[config.mk]
export PLATFORM = ihp-sg13g2
export DESIGN_NAME = midi_uart_rx
export DESIGN_NICKNAME = d
export VERILOG_FILES = /design/src/rtl/midi_uart_rx.sv
export SDC_FILE = /design/constraint.sdc
export NUM_CORES = 1
export LEC_CHECK = 0
export BUFFER_PORTS_ARGS = -buffer_cell sg13g2_buf_2
export CORE_ASPECT_RATIO = 0.7
export CORE_MARGIN = 17
export CORE_UTILIZATION = 50
export CTS_BUF_LIST = sg13g2_buf_8
export DETAILED_ROUTE_END_ITERATION = 16
export HOLD_SLACK_MARGIN = 0.1
export PLACE_DENSITY_LB_ADDON = 0.15
export REMOVE_ABC_BUFFERS = 1
export SETUP_SLACK_MARGIN = 0.05
export SYNTH_ARGS = -nofsm -noshare
export SYNTH_HDL_FRONTEND = slang
export SYNTH_SLANG_ARGS = --single-unit
[constraint.sdc]
create_clock -name clk -period 1.1 [get_ports clk]
set_input_delay 0.165 -clock clk [delete_from_list [all_inputs] [get_ports clk]]
set_output_delay 0.165 -clock clk [all_outputs]
set_load 0.03 [all_outputs]
[src/rtl/midi_uart_rx.sv]
// rtl/midi_uart_rx.sv - MIDI IN 8N1 byte receiver with framing-error and Active Sensing filter
module midi_uart_rx #(
  parameter int CLKS_PER_BIT        = 1600,
  parameter int FILTER_ACTIVE_SENSE = 1
) (
  input  logic       clk,
  input  logic       rst,
  input  logic       rx_in,
  output logic [7:0] midi_data,
  output logic       midi_valid,
  output logic       framing_error,
  output logic       busy
);

  localparam int CW = $clog2(CLKS_PER_BIT);
  localparam logic [CW-1:0] HALF_LAST = CW'(CLKS_PER_BIT / 2 - 1);
  localparam logic [CW-1:0] BIT_LAST  = CW'(CLKS_PER_BIT - 1);

  typedef enum logic [2:0] {
    S_IDLE,
    S_START,
    S_DATA,
    S_STOP,
    S_BREAK
  } state_t;

  state_t          state, state_n;
  logic            sync1, rx_s;
  logic [CW-1:0]   cnt, cnt_n;
  logic [2:0]      bit_idx, bit_idx_n;
  logic [7:0]      shift_q, shift_n;
  logic [7:0]      data_n;
  logic            valid_n, ferr_n;
  logic            drop_byte;

  assign busy      = (state != S_IDLE);
  assign drop_byte = (FILTER_ACTIVE_SENSE != 0) && (shift_q == 8'hFE);

  always_ff @(posedge clk or posedge rst) begin
    if (rst) begin
      sync1         <= 1'b1;
      rx_s          <= 1'b1;
      state         <= S_IDLE;
      cnt           <= '0;
      bit_idx       <= '0;
      shift_q       <= '0;
      midi_data     <= '0;
      midi_valid    <= 1'b0;
      framing_error <= 1'b0;
    end else begin
      sync1         <= rx_in;
      rx_s          <= sync1;
      state         <= state_n;
      cnt           <= cnt_n;
      bit_idx       <= bit_idx_n;
      shift_q       <= shift_n;
      midi_data     <= data_n;
      midi_valid    <= valid_n;
      framing_error <= ferr_n;
    end
  end

  // Counter is zeroed on every transition so each state times from its own entry.
  always_comb begin
    state_n   = state;
    cnt_n     = cnt + 1'b1;
    bit_idx_n = bit_idx;
    shift_n   = shift_q;
    data_n    = midi_data;
    valid_n   = 1'b0;
    ferr_n    = 1'b0;
    case (state)
      S_IDLE: begin
        cnt_n = '0;
        if (!rx_s) state_n = S_START;
      end
      S_START: begin
        if (cnt == HALF_LAST) begin
          cnt_n     = '0;
          bit_idx_n = '0;
          state_n   = rx_s ? S_IDLE : S_DATA;
        end
      end
      S_DATA: begin
        if (cnt == BIT_LAST) begin
          cnt_n   = '0;
          shift_n = {rx_s, shift_q[7:1]};
          if (bit_idx == 3'd7) state_n = S_STOP;
          else                 bit_idx_n = bit_idx + 3'd1;
        end
      end
      S_STOP: begin
        // Leaving mid-stop-bit gives half a bit of slack for a following start edge.
        if (cnt == BIT_LAST) begin
          cnt_n = '0;
          if (rx_s) begin
            state_n = S_IDLE;
            if (!drop_byte) begin
              data_n  = shift_q;
              valid_n = 1'b1;
            end
          end else begin
            ferr_n  = 1'b1;
            state_n = S_BREAK;
          end
        end
      end
      S_BREAK: begin
        cnt_n = '0;
        if (rx_s) state_n = S_IDLE;
      end
      default: state_n = S_IDLE;
    endcase
  end

endmodule

# Word level (Yosys, flattened, before mapping)

Cells that the tools add are included.

Register bits: 37
Output and inout bits: 11

$add $sub $neg: 2
Bitwise logic cells: 1
Reductions and logical operators: 9
Eq/ne operators: 15
Mux-type cells: 23

Operator list:

| operator                                                                | count |
|---|---|
| 11-bit one-hot mux with 3 select lines                                  | 1 |
| 3-bit 2-to-1 mux                                                        | 10 |
| 11-bit 2-to-1 mux                                                       | 2 |
| 3-bit one-hot mux with 5 select lines                                   | 1 |
| 2-bit inequality test, second input constant                            | 7 |
| 11-bit by 1-bit adder with 11-bit output, second input constant         | 1 |
| 11-bit by 10-bit equality test with 1-bit output, second input constant | 1 |
| 11-bit equality test, second input constant                             | 1 |
| 8-bit equality test, second input constant                              | 1 |
| 4-bit AND reduction                                                     | 2 |
| 1-bit 2-to-1 mux                                                        | 7 |
| 3-bit by 2-bit equality test with 1-bit output, second input constant   | 2 |
| 3-bit equality test, second input constant                              | 2 |
| 3-bit one-hot mux with 2 select lines                                   | 1 |
| 6-bit AND reduction                                                     | 1 |
| 2-bit OR reduction                                                      | 2 |
| 3-bit by 1-bit adder with 3-bit output, second input constant           | 1 |
| 3-bit by 1-bit equality test with 1-bit output, second input constant   | 1 |
| 3-bit zero test                                                         | 1 |
| 3-bit nonzero test                                                      | 1 |
| 2-bit 2-to-1 mux                                                        | 1 |
| 2-bit AND reduction                                                     | 1 |
| 2-bit nonzero test                                                      | 1 |
| 1-bit inverter                                                          | 1 |

# Logic depth before layout (Yosys ltp)

Gate-level depths: netlist of run 1.

Depth after elaboration: 5
Depth in mapped cells: 6
Mapped depth without buffers: 4

# Least setup slack after synthesis of run 1

No wires, ideal clock.

Kind: register to register
Start: register cnt[0]
End: register shift_q[7]
Path slack: -0.053 ns
Stages on the path, launching flop included: 6
Arrival time: 1.031 ns
Buffers on the path: 1
Library setup time: 0.122 ns
Data required time: 0.978 ns
Period minus slack after synthesis: 1.153 ns
Cell sequence: dfrbpq_1 > and4_1 > buf_8 > nand2_2 > nor3_2 > mux2_1

Longest elaborated chain between the ends: 2

Ends and longest elaborated chain:

| what                          | RTL line | text |
|---|---|---|
| start, declared               | 29       | `logic [CW-1:0] cnt, cnt_n;` |
| start signal, assigned        | 54       | `cnt <= cnt_n;` |
| 11-bit equality test          | 85       | `if (cnt == BIT_LAST) begin` |
| 2-bit AND reduction (no line) | --       |  |
| end signal, assigned          | 56       | `shift_q <= shift_n;` |
| end, declared                 | 31       | `logic [7:0] shift_q, shift_n;` |

No other way between the ends.
A chain may end at the register's enable or synchronous reset.

# Final worst setup path of run 1

Start: register state[0]
End: register midi_data[1]

Longest elaborated chain between the ends: 2

Ends and longest elaborated chain:

| what                                           | RTL line | text |
|---|---|---|
| start, declared                                | 27       | `state_t state, state_n;` |
| start signal, assigned                         | 53       | `state <= state_n;` |
| 3-bit by 2-bit equality test with 1-bit output | 72       | `case (state)` |
| 4-bit AND reduction (no line)                  | --       |  |
| end signal, assigned                           | 57       | `midi_data <= data_n;` |
| end, declared                                  | 9        | `output logic [7:0] midi_data,` |

No other way between the ends.

==> flow_metrics.tcl, run 1 <==
set metrics [dict create \
    cts_root_buf "buf_8" \
    via_per_inst 6.18 \
    period_needed_ns 1.05 \
    overflow 0 \
    slew_headroom_pct 90.2 \
    maxSlewViolCount 0 \
    timing.fmax_mhz 954 \
    dpl-instance-area_sq_mm 0.00366 \
    synth_area_leaders "dfrbpq_1 (56%), mux2_1 (8.9%), nor3_1 (3.6%)" \
    setup_viol 0 \
    cp-start-kind "flop" \
    start_util_pct 52.7 \
    yosysMostFrequentCell "dfrbpq_1" \
    critPathCaptureType "flop" \
    path_class "flop to flop" \
    port_buffers 13 \
    yosys.area.top_type_share_pct 55.7 \
    cp_top_family "simple AND/OR/NAND/NOR gates" \
    p_leak_uw 0.152 \
    cpMaxStageDelayCell "or4_1" \
    powerDensity_mw_per_mm2 834 \
    finalCritPeriodShare_pct 95.3 \
    remaining_drc_errors 0 \
    ys_top_cells_by_count "dfrbpq_1 (37), mux2_1 (16), nor2_1 (14), nor3_1 (13), nand2_1 (11)" \
    gp_congestion 0.496 \
    drt-pass1-iter-count 4 \
    dp_hpwl_microns 4150 \
    grt_usage_pct 6.28 \
    syn_to_final_growth_pct 27.5 \
    power_uw 3460 \
    vias 1520 \
    wl_per_cell_microns 23.6 \
    ant_nets 0 \
    synth_flop_cell "dfrbpq_1" \
    n_fill_cell 299 \
    cts-buffers-inserted 9 \
    cpPeakStageDelay_ns 0.24 \
    rsz0062_at_grt "yes" \
    post-route-util_pct 67.2 \
    whs_ns 0.195 \
    finalSetupTns_ns 0 \
    worstPathCellList "nand3b_1, nand2b_1, or4_1, buf_8, mux2_1" \
    io_pins 14 \
    tapCellCount 0 \
    synth-seq-cells 37 \
    synth_top_cell_by_area "dfrbpq_1" \
    grt_pass1_wl_microns 9330 \
    vdd_drop_max_uv 14700 \
    wirelength_microns 5800 \
    die_h_microns 101 \
    synth_cells 169 \
    cts_tree "done" \
    critPathArrivalTime_ns 1.10 \
    syn_avg_cell_area_sq_um 19.2 \
    clkTransAtPathRegs_ns 0.03 \
    placement_rows 17 \
    grt_pass1_vias 1584 \
    holdCritPathClass "flop to flop" \
    antenna_found_initial 0 \
    htree_num_levels 3 \
    syn_area_sq_mm 0.00325 \
    clk_path_buf_depth 2 \
    clk_latency_ns 0.17 \
    crit_buf_inv 1 \
    yosysWarnings 1 \
    cp_max_fo 8 \
    ys_seq_area_share_pct 55.7 \
    dieArea_sq_mm 0.0132 \
    grt_max_degree 9 \
    coreArea_sq_mm 0.00617 \
    fin_area_sq_mm 0.00415 \
    drt_iter0_drc 143 \
    n_antenna_cell 0 \
    status "finished clean" \
    worstPathRequired_ns 1.15 \
    fin_worst_skew_ns 0.00289 \
    cts.sinks 37 \
    synthDistinctLibCells 33 \
    worstMarginPinSlew_ns 0.246 \
    drv_fanout 0 \
    cap_violations 0 \
    drive_gt1_share_pct 25.6 \
    finalHoldViolations 0 \
    fp.dieW_microns 130 \
    nets 248 \
]
[cell type report]
| cell class | instances | area (sq um) | area share [%] |
|---|---|---|---|
| inverters | 10 | 54.4 | 1.31 |
| clock buffers | 9 | 212 | 5.12 |
| repair buffers | 71 | 648 | 15.6 |
| clock inverters | 3 | 16.3 | 0.394 |
| multi-input cells | 116 | 1390 | 33.5 |
| flip-flops and latches | 37 | 1830 | 44.0 |
[routing by layer]
layer	share of wire, %	wire length (microns)	GRT usage, %	vias up
Metal1	-	-	-	782
Metal2	47	2750	14.7	680
Metal3	47	2700	10.6	58
Metal4	6.1	355	0.391	0
Metal5	0	0	0	-
[final timing paths]
check / startpoint / cells past startpoint / slack (ns) / to
max: state[0] / 5 / 0.05 / midi_data[1]
min: sync1 / 0 / 0.20 / rx_s
max reg2reg: state[0] / 5 / 0.05 / midi_data[1]
min reg2reg: sync1 / 0 / 0.20 / rx_s
max in group asynchronous: rst / 3 / 0.46 / cnt[6]
min in group asynchronous: rst / 2 / 0.33 / cnt[8]
[registers in the layout (all words and copies together), names as in the netlist]
signal         flops
framing_error      1
shift_q            8
sync1              1
bit_idx            3
state              3
cnt               11
rx_s               1
midi_data          8
midi_valid         1
[cells in the final DEF (no fill, tap or decap), types with 2 or more instances in the layout]
cell type / n
nand2_2: 2
inv_1: 13
nand4_1: 6
nand3_1: 7
mux2_1: 16
xnor2_1: 4
a221oi_1: 4
o21ai_1: 7
nor2_2: 4
nand3b_1: 3
buf_8: 13
dfrbpq_2: 7
buf_1: 43
a21oi_1: 5
nand2b_2: 2
buf_4: 3
buf_2: 20
or4_1: 3
nor2_1: 11
nor4_2: 2
nand2b_1: 2
nor3_2: 6
dfrbpq_1: 30
nor3_1: 8
nand2_1: 10
xor2_1: 4
[per-stage QoR]
| stage | setup WS [ns] | std cells |
|---|---|---|
| floorplan | -0.112 | 163 |
| global placement | 0.0359 | 214 |
| detailed placement | 0.00866 | 214 |
| CTS | 0.0463 | 228 |
| global route | 0.000914 | 246 |
| finish | 0.0513 | 246 |
[power by group]
group	internal, uW	total [uW]	switching, uW
logic	199	445	246
registers	1990	2050	61.4
clock network	608	960	353
[what timing repair did]
action,in CTS,in global routing
endpoints found under the hold margin,1,0
setup endpoints to repair,18,27
setup buffers,1,18
hold buffers,1,0
pin swaps,3,9
resized for setup,6,18
[cell families (layout without fill, tap and decap cells)]
group | after synthesis | count (layout) | synth area share (%)
AND/OR/NAND/NOR | 75 | 75 | 22.4
flip-flops | 37 | 37 | 55.7
AO/OA/AOI/OAI | 17 | 17 | 5.52
multiplexers | 16 | 16 | 8.93
buffers and inverters | 16 | 93 | 3.79
XOR/XNOR | 8 | 8 | 3.57
Note: power is estimated with default switching activity, not from simulation.
==> inputs of run 2 (changes only) <==
--- a/config.mk
+++ b/config.mk
@@ -13,6 +13,7 @@
 export DETAILED_ROUTE_END_ITERATION = 16
 export HOLD_SLACK_MARGIN = 0.1
 export PLACE_DENSITY_LB_ADDON = 0.15
+export RECOVER_POWER = 25
 export REMOVE_ABC_BUFFERS = 1
 export SETUP_SLACK_MARGIN = 0.05
 export SYNTH_ARGS = -nofsm -noshare
==> run 2 against run 1 <==
Clock skew is essentially flat. Sequential power about the same. Count of clock-buffer cells in the layout stayed put. Combinational power is 1% lower. Clock power about the same. Worst setup slack worse by 0.0014 ns. First-iteration DRC count grew 22%. Maximum frequency fell by 0.14%. Die area is the same. Largest cell class unchanged. Highest routed layer is now Metal5.
==> flow_metrics.tcl, run 2 (synthesized netlist as in run 1, its figures left out) <==
set metrics [dict create \
    status "finished clean" \
    antenna_found_initial 0 \
    syn_to_final_growth_pct 26.5 \
    largest_register_ffs 11 \
    overflow 0 \
    clk_latency_ns 0.17 \
    finalSetupTns_ns 0 \
    cts_tree "done" \
    period_needed_ns 1.05 \
    placedCellCount 214 \
    dp_hpwl_microns 4150 \
    holdCritPathClass "flop to flop" \
    worst-path-stages 5 \
    vias 1522 \
    placement_rows 17 \
    critPathArrivalTime_ns 1.10 \
    n_fill_cell 301 \
    cpMaxStageDelayCell "or4_1" \
    wl_metal3_microns 2720 \
    cts.sinks 37 \
    clkTransAtPathRegs_ns 0.03 \
    swShare_pct 19.1 \
    switching_power_uw 660 \
    port_buffers 13 \
    holdPathEnd "rx_s" \
    via_per_inst 6.19 \
    r2r-end "midi_data[1]" \
    cpPeakStageDelay_ns 0.24 \
    min_path_cells 0 \
    worstPathRequired_ns 1.15 \
    grt_max_degree 9 \
    dr_wl_metal4_microns 392 \
    slew_headroom_pct 90.3 \
    worst-r2r-cell-count 5 \
    wirelength_microns 5790 \
    drive_gt1_share_pct 24.8 \
    maxSlewViolCount 0 \
    path_class "flop to flop" \
    n_antenna_cell 0 \
    p_clk_share_pct 27.9 \
    cts-buffers-inserted 9 \
    die_h_microns 101 \
    reg2reg_slack_ns 0.05 \
    fp.dieW_microns 130 \
    io_pins 14 \
    p_int_uw 2790 \
    gp_congestion 0.496 \
    setup_viol 0 \
    finalHoldViolations 0 \
    clk_path_buf_depth 2 \
    drt-pass1-iter-count 4 \
    grt_usage_pct 6.28 \
    drv_fanout 0 \
    worstMarginPinSlew_ns 0.242 \
    r2r_start "cnt[3]" \
    combPwrFrac_pct 12.7 \
    cp_top_family "simple AND/OR/NAND/NOR gates" \
    powerDensity_mw_per_mm2 839 \
    cap_violations 0 \
    finalCritPeriodShare_pct 95.5 \
    drt_iter0_drc 175 \
    cp-start-kind "flop" \
    vdd_drop_max_uv 14700 \
    timing.fmax_mhz 952 \
    mostFrequentLayoutCells "buf_1 (45), dfrbpq_1 (30), buf_2 (20)" \
    final_cells 246 \
    wl_metal2_microns 2680 \
    largest_registers "cnt: 11 flops, midi_data: 8 flops, shift_q: 8 flops" \
    wl_per_cell_microns 23.5 \
    crit_buf_inv 1 \
    seq_power_share_pct 59.4 \
    dpl-instance-area_sq_mm 0.00366 \
    grt_pass1_vias 1584 \
    tapCellCount 0 \
    post-route-util_pct 66.7 \
    top_register "cnt" \
    cts_root_buf "buf_8" \
    p_leak_uw 0.153 \
    fin_area_sq_mm 0.00411 \
    dieArea_sq_mm 0.0132 \
    min_from "sync1" \
    rsz0062_at_grt "yes" \
    cp_max_fo 8 \
    remaining_drc_errors 0 \
    power_uw 3450 \
    worstPathCellList "and4_1, nand2_2, or4_1, buf_8, mux2_1" \
    nets 248 \
    critPathCaptureType "flop" \
    fin_worst_skew_ns 0.00277 \
    ant_nets 0 \
    grt_pass1_wl_microns 9330 \
    start_util_pct 52.7 \
    htree_num_levels 3 \
    coreArea_sq_mm 0.00617 \
    mostFrequentLayoutCell "buf_1" \
]
## run 2: metal layers
layer	vias up	part of all wire [%]	GRT usage, %
Metal2	677	46	14.7
Metal4	2	6.8	0.391
Metal1	781	-	-
Metal3	62	47	10.6
Metal5	-	0.035	0
## run 2: what timing repair did
action / CTS / global route
hold buffers: 1 / 0
resized for setup: 6 / 18
setup buffers: 1 / 18
setup endpoints to repair: 18 / 27
pin swaps: 3 / 9
endpoints found under the hold margin: 1 / 0
## run 2: power by group through the flow
stage	logic, uW	registers [uW]	clock network [uW]
finish	439	2050	961
global route	482	2060	1040
CTS	357	2040	978
detailed placement	351	2050	0
global placement	335	2050	0
floorplan	190	2060	0
## run 2: worst max-delay path by stage
stage                    start            to  slack, ns
floorplan              cnt[10]  midi_data[0]      -0.11
global placement    shift_q[6]  midi_data[5]       0.04
detailed placement  shift_q[5]  midi_data[5]      0.009
CTS                     cnt[6]        cnt[9]       0.05
global route            cnt[6]        cnt[9]     0.0009
finish                  cnt[3]  midi_data[1]       0.05
## run 2: through the flow
| stage | worst slack [ns] | hold slack, ns |
|---|---|---|
| global route | 0.000914 | 0.203 |
| finish | 0.0499 | 0.195 |
| floorplan | -0.112 | 0.184 |
| global placement | 0.0359 | 0.186 |
| CTS | 0.0463 | 0.198 |
| detailed placement | 0.00866 | 0.191 |
## run 2: cell type report
| class | instances | area (sq um) | area share, % |
|---|---|---|---|
| Timing Repair Buffer | 71 | 615 | 15.0 |
| Clock buffer | 9 | 212 | 5.16 |
| Inverter | 10 | 54.4 | 1.32 |
| Sequential cell | 37 | 1830 | 44.4 |
| Multi-Input combinational cell | 116 | 1390 | 33.8 |
| Clock inverter | 3 | 16.3 | 0.397 |
==> inputs of run 3 (changes only) <==
--- a/config.mk
+++ b/config.mk
@@ -5,12 +5,12 @@
 export SDC_FILE = /design/constraint.sdc
 export NUM_CORES = 1
 export LEC_CHECK = 0
-export BUFFER_PORTS_ARGS = -buffer_cell sg13g2_buf_2
 export CORE_ASPECT_RATIO = 0.7
 export CORE_MARGIN = 17
-export CORE_UTILIZATION = 50
+export CORE_UTILIZATION = 55
 export CTS_BUF_LIST = sg13g2_buf_8
 export DETAILED_ROUTE_END_ITERATION = 16
+export DONT_BUFFER_PORTS = 1
 export HOLD_SLACK_MARGIN = 0.1
 export PLACE_DENSITY_LB_ADDON = 0.15
 export RECOVER_POWER = 25
==> run 3 against run 2 <==
Final cell count decreased by 7.7%. Sequential cell count unchanged. Maximum frequency rose by 0.71%. First-iteration DRC count fell by 35%. Sequential share of layout area up 2.2 points. Die area down 6.4%. Sequential power barely moved. Critical path depth is 1 higher. Core utilization increased by 4.3 points. Non-clock buffer count is 19 lower. Largest cell class unchanged.
==> flow_metrics.tcl, run 3 (synthesized netlist as in run 1, its figures left out) <==
set metrics [dict create \
    powerDensity_mw_per_mm2 867 \
    p_clk_share_pct 28.6 \
    coreArea_sq_mm 0.00552 \
    worst-r2r-cell-count 6 \
    nets 229 \
    drt-pass1-iter-count 4 \
    grt_max_degree 9 \
    seq_power_share_pct 59.9 \
    finalHoldViolations 0 \
    die_h_microns 98.3 \
    cpPeakStageDelay_ns 0.20 \
    wl_per_cell_microns 26.1 \
    clk_path_buf_depth 2 \
    cp-start-kind "flop" \
    status "finished clean" \
    mostFrequentLayoutCell "buf_1" \
    worstPathRequired_ns 1.15 \
    drt_iter0_drc 113 \
    setup_ws_ns 0.0573 \
    syn_to_final_growth_pct 20.4 \
    antenna_found_initial 0 \
    slew_headroom_pct 90.8 \
    cts_tree "done" \
    overflow 0 \
    fin_worst_skew_ns 0.00386 \
    critPathCaptureType "flop" \
    min_path_cells 0 \
    n_antenna_cell 0 \
    rsz0062_at_grt "yes" \
    largest_register_ffs 11 \
    placement_rows 16 \
    cpMaxStageDelayCell "dfrbpq_1" \
    cts_root_buf "buf_8" \
    tapCellCount 0 \
    combPwrFrac_pct 11.5 \
    port_buffers 0 \
    worstPathCellList "nor2_2, buf_1, nand4_1, buf_2, nor4_2, or3_1" \
    cts.sinks 37 \
    fp.dieW_microns 126 \
    start_util_pct 58.9 \
    n_fill_cell 251 \
    drv_fanout 0 \
    p_leak_uw 0.122 \
    io_pins 14 \
    gp_congestion 0.478 \
    swShare_pct 19.1 \
    power_uw 3390 \
    remaining_drc_errors 0 \
    cts-buffers-inserted 9 \
    wl_metal2_microns 2870 \
    cap_violations 0 \
    worstMarginPinSlew_ns 0.230 \
    critPathArrivalTime_ns 1.09 \
    period_needed_ns 1.04 \
    finalSetupTns_ns 0 \
    grt_pass1_vias 1508 \
    drive_gt1_share_pct 18.1 \
    ant_nets 0 \
    clkTransAtPathRegs_ns 0.03 \
    dp_hpwl_microns 4270 \
    mostFrequentLayoutCells "buf_1 (42), dfrbpq_1 (31), mux2_1 (16)" \
    wl_metal3_microns 2890 \
    dr_wl_metal4_microns 163 \
    dieArea_sq_mm 0.0124 \
    grt_pass1_wl_microns 9250 \
    p_int_uw 2740 \
    worst-path-stages 6 \
    whs_ns 0.193 \
    cp_max_fo 5 \
    setup_viol 0 \
    cp_top_family "simple AND/OR/NAND/NOR gates" \
    finalCritPeriodShare_pct 94.8 \
    vias 1446 \
    switching_power_uw 647 \
    place_ws_ns 0.0381 \
    htree_num_levels 3 \
    reg2reg_slack_ns 0.06 \
    largest_registers "cnt: 11 flops, midi_data: 8 flops, shift_q: 8 flops" \
    timing.fmax_mhz 959 \
    wirelength_microns 5940 \
    top_register "cnt" \
    holdCritPathClass "flop to flop" \
    grt_usage_pct 7.02 \
    crit_buf_inv 2 \
    maxSlewViolCount 0 \
    path_class "flop to flop" \
    vdd_drop_max_uv 9350 \
    via_per_inst 6.37 \
    clk_latency_ns 0.17 \
]
[run 3: cell count changes in the layout (fill, tap and decap cells not counted), sizes merged]
cell  change
buf      -19
[run 3: worst register-to-register path, stage by stage (launching register included)]
cell and delay [ns]:
dfrbpq_1 0.20, nor2_2 0.07, buf_1 0.13, nand4_1 0.12
buf_2 0.12, nor4_2 0.14, or3_1 0.14
[run 3: cell type report]
cell class	instances	area (sq um)	share of cell area, %
Clock buffer	9	212	5.42
Multi-Input combinational cell	116	1370	35.0
Sequential cell	37	1820	46.6
Clock inverter	3	16.3	0.417
Timing Repair Buffer	52	437	11.2
Inverter	10	56.2	1.44
[run 3: timing repair]
action,CTS,global route
setup endpoints to repair,19,25
setup buffers,0,13
endpoints found under the hold margin,1,0
gates resized for setup,5,14
pin swaps,1,9
hold buffers,1,0
[run 3: power groups by stage]
| stage | clock [uW] | combinational, uW | sequential (uW) |
|---|---|---|---|
| after floorplan | 0 | 190 | 2060 |
| final | 969 | 391 | 2030 |
| after CTS | 982 | 373 | 2030 |
| after global routing | 1040 | 420 | 2040 |
| after global placement | 0 | 348 | 2040 |
| after detailed placement | 0 | 365 | 2040 |
[run 3: per-stage QoR]
stage	util, %	cell area [sq um]	instances
floorplan	-	3180	163
global placement	64.2	3540	201
detailed placement	64.2	3540	201
CTS	69.2	3820	214
global route	71.0	3910	227
finish	71.0	3910	227
[run 3: worst paths after layout]
check | start | to
min reg2reg | sync1 | rx_s
max in group asynchronous | rst | midi_data[2]
max | cnt[7] | state[0]
min in group asynchronous | rst | midi_data[6]
min | sync1 | rx_s
max reg2reg | cnt[7] | state[0]
[run 3: per-layer routing]
metal | part of all wire, % | global-route usage (%) | vias up
Metal3 | 49 | 12.2 | 42
Metal5 | 0.24 | 0 | -
Metal1 | - | - | 741
Metal2 | 48 | 16.2 | 659
Metal4 | 2.7 | 0.198 | 4
